$ cat src/rtl/mt_ifetch_queue_pkg.sv
// Shared types and defaults for the multi-thread instruction-fetch front end.
package mt_ifetch_queue_pkg;

    localparam int unsigned DEF_NUM_THREADS = 4;
    localparam int unsigned DEF_FQ_DEPTH    = 4;
    localparam int unsigned DEF_ROM_LAT     = 1;
    localparam logic [31:0] PC_STEP         = 32'd4;

    typedef struct packed {
        logic [31:0] pc;
        logic [31:0] ins;
    } fq_entry_t;

endpackage

$ cat src/rtl/ifq_fifo.sv
// Single-thread instruction queue: push, pop, flush, registered head and occupancy count.
module ifq_fifo
    import mt_ifetch_queue_pkg::*;
#(
    parameter int unsigned DEPTH = DEF_FQ_DEPTH
) (
    input  logic                     clk,
    input  logic                     rst,
    input  logic                     flush,
    input  logic                     push,
    input  fq_entry_t                push_data,
    input  logic                     pop,
    output logic                     head_vld,
    output fq_entry_t                head,
    output logic [$clog2(DEPTH):0]   count
);

    localparam int unsigned PW = $clog2(DEPTH);
    localparam int unsigned CW = PW + 1;

    fq_entry_t          mem_q [DEPTH];
    fq_entry_t          mem_d [DEPTH];
    logic [PW-1:0]      rd_ptr_q, rd_ptr_d;
    logic [PW-1:0]      wr_ptr_q, wr_ptr_d;
    logic [CW-1:0]      count_q, count_d;
    logic               head_vld_q, head_vld_d;
    fq_entry_t          head_q, head_d;
    logic               pop_eff;

    always_comb begin
        mem_d      = mem_q;
        rd_ptr_d   = rd_ptr_q;
        wr_ptr_d   = wr_ptr_q;
        count_d    = count_q;
        head_vld_d = head_vld_q;
        head_d     = head_q;
        pop_eff    = pop & head_vld_q;

        if (flush) begin
            rd_ptr_d   = '0;
            wr_ptr_d   = '0;
            count_d    = '0;
            head_vld_d = 1'b0;
        end else begin
            if (push) begin
                mem_d[wr_ptr_q] = push_data;
                wr_ptr_d        = wr_ptr_q + 1'b1;
            end
            if (pop_eff) begin
                rd_ptr_d = rd_ptr_q + 1'b1;
            end
            count_d    = count_q + CW'(push) - CW'(pop_eff);
            head_vld_d = (count_d != '0);
            // When the queue drains to nothing before this push, the new head is the pushed entry itself.
            if (count_d != '0) begin
                head_d = (count_q == CW'(pop_eff)) ? push_data : mem_q[rd_ptr_d];
            end
        end
    end

    always_ff @(posedge clk) begin
        mem_q <= mem_d;
    end

    always_ff @(posedge clk or posedge rst) begin
        if (rst) begin
            rd_ptr_q   <= '0;
            wr_ptr_q   <= '0;
            count_q    <= '0;
            head_vld_q <= 1'b0;
            head_q     <= '0;
        end else begin
            rd_ptr_q   <= rd_ptr_d;
            wr_ptr_q   <= wr_ptr_d;
            count_q    <= count_d;
            head_vld_q <= head_vld_d;
            head_q     <= head_d;
        end
    end

    assign head_vld = head_vld_q;
    assign head     = head_q;
    assign count    = count_q;

    a_no_overflow: assert property (@(posedge clk) disable iff (rst)
        (push && !flush) |-> (count_q < CW'(DEPTH)));

endmodule

$ cat src/rtl/mt_ifetch_queue.sv
// Multi-thread fetch front end: per-thread PC, credit-limited fixed-latency ROM pipe and instruction queue.
module mt_ifetch_queue
    import mt_ifetch_queue_pkg::*;
#(
    parameter int unsigned NUM_THREADS     = DEF_NUM_THREADS,
    parameter int unsigned FQ_DEPTH        = DEF_FQ_DEPTH,
    parameter int unsigned ROM_LAT         = DEF_ROM_LAT,
    parameter logic [31:0] RESET_PC_STRIDE = 32'h0
) (
    input  logic                          clk,
    input  logic                          rst,
    input  logic [NUM_THREADS-1:0]        thread_en,
    input  logic [NUM_THREADS-1:0]        hold,
    input  logic [NUM_THREADS-1:0]        jump_en,
    input  logic [31:0]                   jump_addr [NUM_THREADS],
    output logic [NUM_THREADS-1:0]        rom_req,
    output logic [31:0]                   rom_addr  [NUM_THREADS],
    input  logic [31:0]                   rom_ins   [NUM_THREADS],
    output logic [NUM_THREADS-1:0]        ins_vld,
    output logic [31:0]                   ins       [NUM_THREADS],
    output logic [31:0]                   pc2id_ex  [NUM_THREADS],
    input  logic [NUM_THREADS-1:0]        pop,
    output logic [$clog2(FQ_DEPTH):0]     q_count   [NUM_THREADS]
);

    localparam int unsigned CW = $clog2(FQ_DEPTH) + 1;

    logic [31:0]          pc_q   [NUM_THREADS];
    logic [31:0]          pc_d   [NUM_THREADS];
    logic [ROM_LAT-1:0]   pv_q   [NUM_THREADS];
    logic [ROM_LAT-1:0]   pv_d   [NUM_THREADS];
    logic [31:0]          ptag_q [NUM_THREADS][ROM_LAT];
    logic [31:0]          ptag_d [NUM_THREADS][ROM_LAT];

    logic [NUM_THREADS-1:0] issue;
    logic [NUM_THREADS-1:0] land;
    logic [NUM_THREADS-1:0] head_vld;
    fq_entry_t              push_data [NUM_THREADS];
    fq_entry_t              head      [NUM_THREADS];
    logic [CW-1:0]          cnt       [NUM_THREADS];

    always_comb begin
        for (int unsigned t = 0; t < NUM_THREADS; t++) begin
            // Queued plus in-flight never exceeds FQ_DEPTH, so every response has a free slot.
            issue[t] = ~rst & thread_en[t] & ~hold[t] & ~jump_en[t]
                     & ((int'(cnt[t]) + $countones(pv_q[t])) < int'(FQ_DEPTH));
            land[t]  = pv_q[t][ROM_LAT-1] & ~jump_en[t];
            push_data[t] = '{pc: ptag_q[t][ROM_LAT-1], ins: rom_ins[t]};

            pc_d[t]      = pc_q[t];
            pv_d[t][0]   = issue[t];
            ptag_d[t][0] = pc_q[t];
            for (int unsigned k = 1; k < ROM_LAT; k++) begin
                pv_d[t][k]   = pv_q[t][k-1];
                ptag_d[t][k] = ptag_q[t][k-1];
            end

            if (jump_en[t]) begin
                pc_d[t] = {jump_addr[t][31:2], 2'b00};
                pv_d[t] = '0;
            end else if (issue[t]) begin
                pc_d[t] = pc_q[t] + PC_STEP;
            end
        end
    end

    always_ff @(posedge clk or posedge rst) begin
        if (rst) begin
            for (int unsigned t = 0; t < NUM_THREADS; t++) begin
                pc_q[t] <= 32'(t) * RESET_PC_STRIDE;
                pv_q[t] <= '0;
                for (int unsigned k = 0; k < ROM_LAT; k++) begin
                    ptag_q[t][k] <= '0;
                end
            end
        end else begin
            pc_q   <= pc_d;
            pv_q   <= pv_d;
            ptag_q <= ptag_d;
        end
    end

    for (genvar g = 0; g < NUM_THREADS; g++) begin : g_thr
        ifq_fifo #(
            .DEPTH (FQ_DEPTH)
        ) u_fifo (
            .clk       (clk),
            .rst       (rst),
            .flush     (jump_en[g]),
            .push      (land[g]),
            .push_data (push_data[g]),
            .pop       (pop[g]),
            .head_vld  (head_vld[g]),
            .head      (head[g]),
            .count     (cnt[g])
        );

        assign rom_addr[g] = pc_q[g];
        assign ins[g]      = head[g].ins;
        assign pc2id_ex[g] = head[g].pc;
        assign q_count[g]  = cnt[g];
    end

    assign rom_req = issue;
    assign ins_vld = head_vld;

endmodule

$ cat config.mk
export PLATFORM = ihp-sg13g2
export DESIGN_NAME = mt_ifetch_queue
export DESIGN_NICKNAME = d
export VERILOG_FILES = /design/src/rtl/mt_ifetch_queue_pkg.sv /design/src/rtl/ifq_fifo.sv /design/src/rtl/mt_ifetch_queue.sv
export SDC_FILE = /design/constraint.sdc
export NUM_CORES = 2
export LEC_CHECK = 0
export ABC_AREA = 1
export BUFFER_PORTS_ARGS = -buffer_cell sg13g2_buf_1
export CORE_MARGIN = 25
export CORE_UTILIZATION = 53
export DETAILED_ROUTE_END_ITERATION = 10
export PLACE_DENSITY = 0.85
export SYNTH_ARGS = -nofsm -noshare
export SYNTH_HDL_FRONTEND = slang
export SYNTH_SLANG_ARGS = --single-unit
$ cat constraint.sdc
create_clock -name clk -period 11.4 [get_ports clk]
set_input_delay 2.85 -clock clk [delete_from_list [all_inputs] [get_ports clk]]
set_output_delay 2.85 -clock clk [all_outputs]
set_load 0.01 [all_outputs]
# [Word-level counts from Yosys, hierarchy flattened]
# Index checks and enable logic that the tools add are counted.
[word_totals] regBits=1572 input_bits=274 out_inout_bits=404 elab_cells=245
[classes] add_sub_neg=24 order_cmp=16 eq_ne=4 muxes=68 bitwise_logic=41 n_reduce_logical=24
[op_table] op="bitwise mux 256 bit" n=4
[op_table] op="two-way mux 64 bit" n=16
[op_table] op="binary-select mux 64 bit (select 2 bit)" n=4
[op_table] op="demux 64 bit (select 2 bit)" n=4
[op_table] op="two-way mux 32 bit" n=8
[op_table] op="adder 32 x 3 -> 32 bit, second input constant" n=4
[op_table] op="two-way mux 2 bit" n=20
[op_table] op="AND 1 bit" n=24
[op_table] op="greater-or-equal comparator 3 bit, second input constant" n=8
[op_table] op="NOT 2 -> 3 bit" n=8
[op_table] op="adder 2 x 1 -> 2 bit, second input constant" n=8
[op_table] op="adder 3 x 1 -> 4 bit" n=4
[op_table] op="less-than comparator 4 x 3 -> 1 bit, second input constant" n=4
[op_table] op="AND reduction 2 bit" n=8
[op_table] op="nonzero test 2 bit" n=8
[op_table] op="adder 3 x 1 -> 3 bit" n=4
[op_table] op="== test 3 x 1 -> 1 bit" n=4
[op_table] op="less-than comparator 3 x 1 -> 1 bit, second input constant" n=4
[op_table] op="two-way mux 3 bit" n=4
[op_table] op="nonzero test 3 bit" n=4
[op_table] op="subtractor 3 x 1 -> 3 bit" n=4
[op_table] op="NOT 1 bit" n=9
[op_table] op="two-way mux 1 bit" n=8
[op_table] op="logical AND 1 bit" n=4

# [Depth between registers and ports, before layout]
[depth] depth_word=8 ltp_mapped=21 depth_no_buf=16

# [Cells and area by module]
# A second synthesis with hierarchy kept.
[unflattened] hier_cells=8173 hier_area_um2=132539.5
[modules_own_cells] mod="ifq_fifo" n_inst=4 cells_each=1815 area_per_inst_um2=28594.9
[modules_own_cells] mod="mt_ifetch_queue" n_inst=1 cells_each=913 area_per_inst_um2=18159.8

# [Worst setup path before layout]
# OpenSTA, ideal clock, no wires.
[synth_timing] path_kind="input port to output port" start="in jump_en[0]" end="out rom_req[0]" t_arrival_ns=3.544 t_required_ns=8.550 setup_slack_ns=5.006 cell_stages=4 path_buffers=3 cell_sequence="buf_1 > nor4_1 > buf_1 > buf_4"
[synth_between] elab_chain_cells=3
[synth_rtl] item="start: declaration" line_no="mt_ifetch_queue.sv:14" source="input logic [NUM_THREADS-1:0] jump_en,"
[synth_rtl] item="NOT 1 bit (no source line)"
[synth_rtl] item="AND 1 bit" line_no="mt_ifetch_queue.sv:45" source="issue[t] = ~rst & thread_en[t] & ~hold[t] & ~jump_en[t]"
[synth_rtl] item="AND 1 bit" line_no="mt_ifetch_queue.sv:46" source="& ((int'(cnt[t]) + $countones(pv_q[t])) < int'(FQ_DEPTH));"
[synth_rtl] item="end: declaration" line_no="mt_ifetch_queue.sv:16" source="output logic [NUM_THREADS-1:0] rom_req,"
# Every way passes these cells.

# [Worst setup path in the final report]
[layout_timing] start="in rst" end="out rom_req[0]"
[layout_between] elab_chain_cells=5
[layout_rtl] item="start: declaration" line_no="mt_ifetch_queue.sv:11" source="input logic rst,"
[layout_rtl] item="NOT 1 bit" line_no="mt_ifetch_queue.sv:45"
[layout_rtl] item="AND 1 bit (3 in series)" line_no="mt_ifetch_queue.sv:45"
[layout_rtl] item="AND 1 bit" line_no="mt_ifetch_queue.sv:46"
# Every way passes these cells.

==> impl_metrics.py <==
metrics = {
    "die": {
        "top_level_ports": 678,
        "taps": 0,
        "core_mm2": 0.235,
        "rows": 128,
        "die_y_um": 536,
        "die_area_mm2": 0.288,
        "die_width_um": 536,
        "initial_core_util": 0.533,
    },
    "worst_setup_path": {
        "crit_top_cell": "buf_1",
        "cp.depth": 3,
        "slowest_stage": "nor4_1",
        "crit_path_cell_trace": "buf_1, nor4_1, buf_1",
        "path_buf_inv": 2,
        "crit_path_max_incr_delay_ns": 1.07,
        "cp.required_ns": 8.55,
        "cp_top_family": "simple AND/OR/NAND/NOR gates",
        "endpoint_kind": "output port",
        "crit_type": "in2out",
        "crit_path_start_kind": "input port",
        "crit_arrival_ns": 4.52,
        "rr_worst_depth": 16,
        "cp_max_fo": 8,
    },
    "clock_tree": {
        "clkSlewWorstSetupHoldPaths_ns": 0.02,
        "clock_path_buffers": 4,
        "clock_sinks": 1516,
        "cts_resized": 0,
        "cts-root-buf": "buf_16",
        "clk_latency_ns": 0.45,
        "cts_tree": "done",
        "cts-hold-fix-buffers": 0,
        "postCtsSetupBuffers": 0,
        "cts_made_buffers": 239,
        "h-tree-depth": 5,
    },
    "sta": {
        "slew_headroom": 0.500,
        "skew_ns": 0.0260,
        "fin_crit_sh": 0.647,
        "rsz0062_at_grt": "no",
        "hold_slack_ns": 0.233,
        "tightest_slew_ns": 1.25,
        "drv_fanout": 1,
        "period_needed_ns": 7.37,
        "setup_tns_ns": 0,
        "drv_slew": 0,
        "max_freq_ghz": 0.136,
        "hold_viol_final": 0,
        "finalSetupViolations": 0,
    },
    "job": {
        "drv_cap": 0,
    },
    "yosys": {
        "netlist.area_leader.share": 0.593,
        "synthFlopType": "dfrbpq_1",
        "synth.most_common_cell": "dfrbpq_1",
        "syn_avg_cell_area_um2": 17.0,
        "yosysWarnings": 1,
        "syn-cell-area_mm2": 0.125,
        "synthDistinctLibCells": 28,
        "yosys-top-cells-area": "dfrbpq_1 (59%), o21ai_1 (9.3%), nand2_1 (7.1%)",
        "synth_commonest_cells": "dfrbpq_1 (1516), o21ai_1 (1291), nand2_1 (1231)",
        "ys_seq_area_frac": 0.593,
        "ys_ff_latch": 1516,
        "netlist_instances": 7385,
        "yosys.area.top_type": "dfrbpq_1",
    },
    "route": {
        "route.metal4.wl_um": 11700,
        "dr_wl_metal3_um": 111000,
        "vias_per_cell": 6.04,
        "drt-total-wl_um": 261000,
        "wl_metal2_um": 138000,
        "final_antenna_net_count": 0,
        "dr.pass1.iters": 5,
        "drc": 0,
        "routed.top_layer": "Metal5",
        "drt-wirelength-per-cell_um": 27.6,
        "vias": 57300,
        "drtIter0Drc": 3569,
    },
    "global_route": {
        "grt_pass1_vias": 57000,
        "grt_overflow": 0,
        "grt_max_degree": 17,
        "grt_use_total": 0.114,
        "grt_pass1_wl_um": 402000,
        "antenna_found_initial": 4,
    },
    "placement": {
        "gp_congestion": 0.587,
        "port_buffers": 653,
        "place_area_mm2": 0.139,
        "dpl.hpwl_um": 199000,
    },
    "min_path": {
        "whs_path_depth": 0,
        "hold_path_class": "reg2reg",
    },
    "final_layout": {
        "final_core_util": 0.636,
        "final_nets": 9756,
        "syn2layout_area_growth_pct": 19.3,
        "drive_gt1_frac": 0.0298,
        "stdcell_area_mm2": 0.150,
        "num-fill-cells": 10700,
    },
    "power_and_ir_drop": {
        "power_mw": 17.0,
        "p_per_area_mw_per_mm2": 114,
        "max-vdd-ir-drop_mv": 4.78,
        "p_leak_nw": 6380,
    },
    "outcome": {
        "outcome": "finished with violations",
        "violations": "fanout limit",
    },
}
==> layer usage <==
metal,vias to the layer above,global-route usage
Metal1,28900,-
Metal3,1828,0.175
Metal4,31,0.00444
Metal2,26500,0.287
Metal5,-,0
==> power breakdown <==
part | internal, mW | total (mW) | switching [mW]
combinational | 1.31 | 3.41 | 2.10
clock | 3.07 | 4.65 | 1.57
sequential | 8.54 | 8.94 | 0.398
total | 12.9 | 17.0 | 4.07
==> final timing paths <==
path / startpoint / to / slack [ns]
setup / recovery: rst / rom_req[0] / 4.03
hold / removal: rom_addr[20]$_DFFE_PP0P_ / ptag_q[20]$_DFF_PP0_ / 0.23
setup reg to reg: rom_addr[98]$_DFFE_PP0P_ / rom_addr[127]$_DFFE_PP0P_ / 7.84
hold reg to reg: rom_addr[20]$_DFFE_PP0P_ / ptag_q[20]$_DFF_PP0_ / 0.23
max in group asynchronous: rst / g_thr[0].u_fifo.head[1]$_DFFE_PP0P_ / 6.11
min in group asynchronous: rst / ptag_q[9]$_DFF_PP0_ / 3.09
==> flip-flops by register name (all words and copies together) (netlist names) <==
register	flops
g_thr.u_fifo.rd_ptr_q	8
g_thr.u_fifo.count	12
ptag_q	120
g_thr.u_fifo.mem_q	992
pv_q	4
g_thr.u_fifo.wr_ptr_q	8
rom_addr	120
g_thr.u_fifo.head_vld	4
g_thr.u_fifo.head	248
==> metrics by stage <==
step	worst slack, ns	std cells
after floorplan	3.80	8391
after global placement	3.79	9241
after detailed placement	3.76	9241
after CTS	3.76	9483
after global routing	3.66	9484
final	4.03	9484
==> kinds of logic (layout without fill, tap and decap cells) <==
| kind of cell | after synthesis | after routing | synth area share |
|---|---|---|---|
| AND/OR/NAND/NOR | 1994 | 1994 | 0.120 |
| other | 2 | 1009 | 0.000116 |
| multiplexers | 244 | 244 | 0.0353 |
| flip-flops | 1516 | 1516 | 0.593 |
| buffers and inverters | 1151 | 2243 | 0.0603 |
| XOR/XNOR | 66 | 66 | 0.00764 |
| AO/OA/AOI/OAI | 2412 | 2412 | 0.184 |
==> layout make-up <==
cell class	count	area [µm²]	area share
Antenna cell	1	5.44	0.0000364
Multi-Input combinational cell	4716	43500	0.291
Tie cell	1008	7320	0.0489
Clock buffer	241	10900	0.0731
Inverter	548	2990	0.0200
Clock inverter	1	10.9	0.0000728
Timing Repair Buffer	1453	10500	0.0705
Sequential cell	1516	74300	0.497
==> cell usage in the layout (no fill, tap or decap) <==
master / instances
nor2_1: 577
nand3b_1: 16
inv_1: 545
xnor2_1: 39
antennanp: 1
a21oi_1: 753
a22oi_1: 114
nor4_1: 4
dfrbpq_1: 1516
a221oi_1: 2
nand3_1: 72
inv_4: 1
nand2_1: 1231
nand2b_1: 16
nor2b_1: 12
buf_1: 1452
mux2_1: 244
tielo: 16
buf_2: 1
inv_2: 3
buf_16: 241
nand4_1: 16
xor2_1: 27
nor3_1: 7
tiehi: 992
o21ai_1: 1291
a21o_1: 252
nand2_2: 13
nor3_2: 24
and2_1: 6
Power figures use the tool's default switching activity.
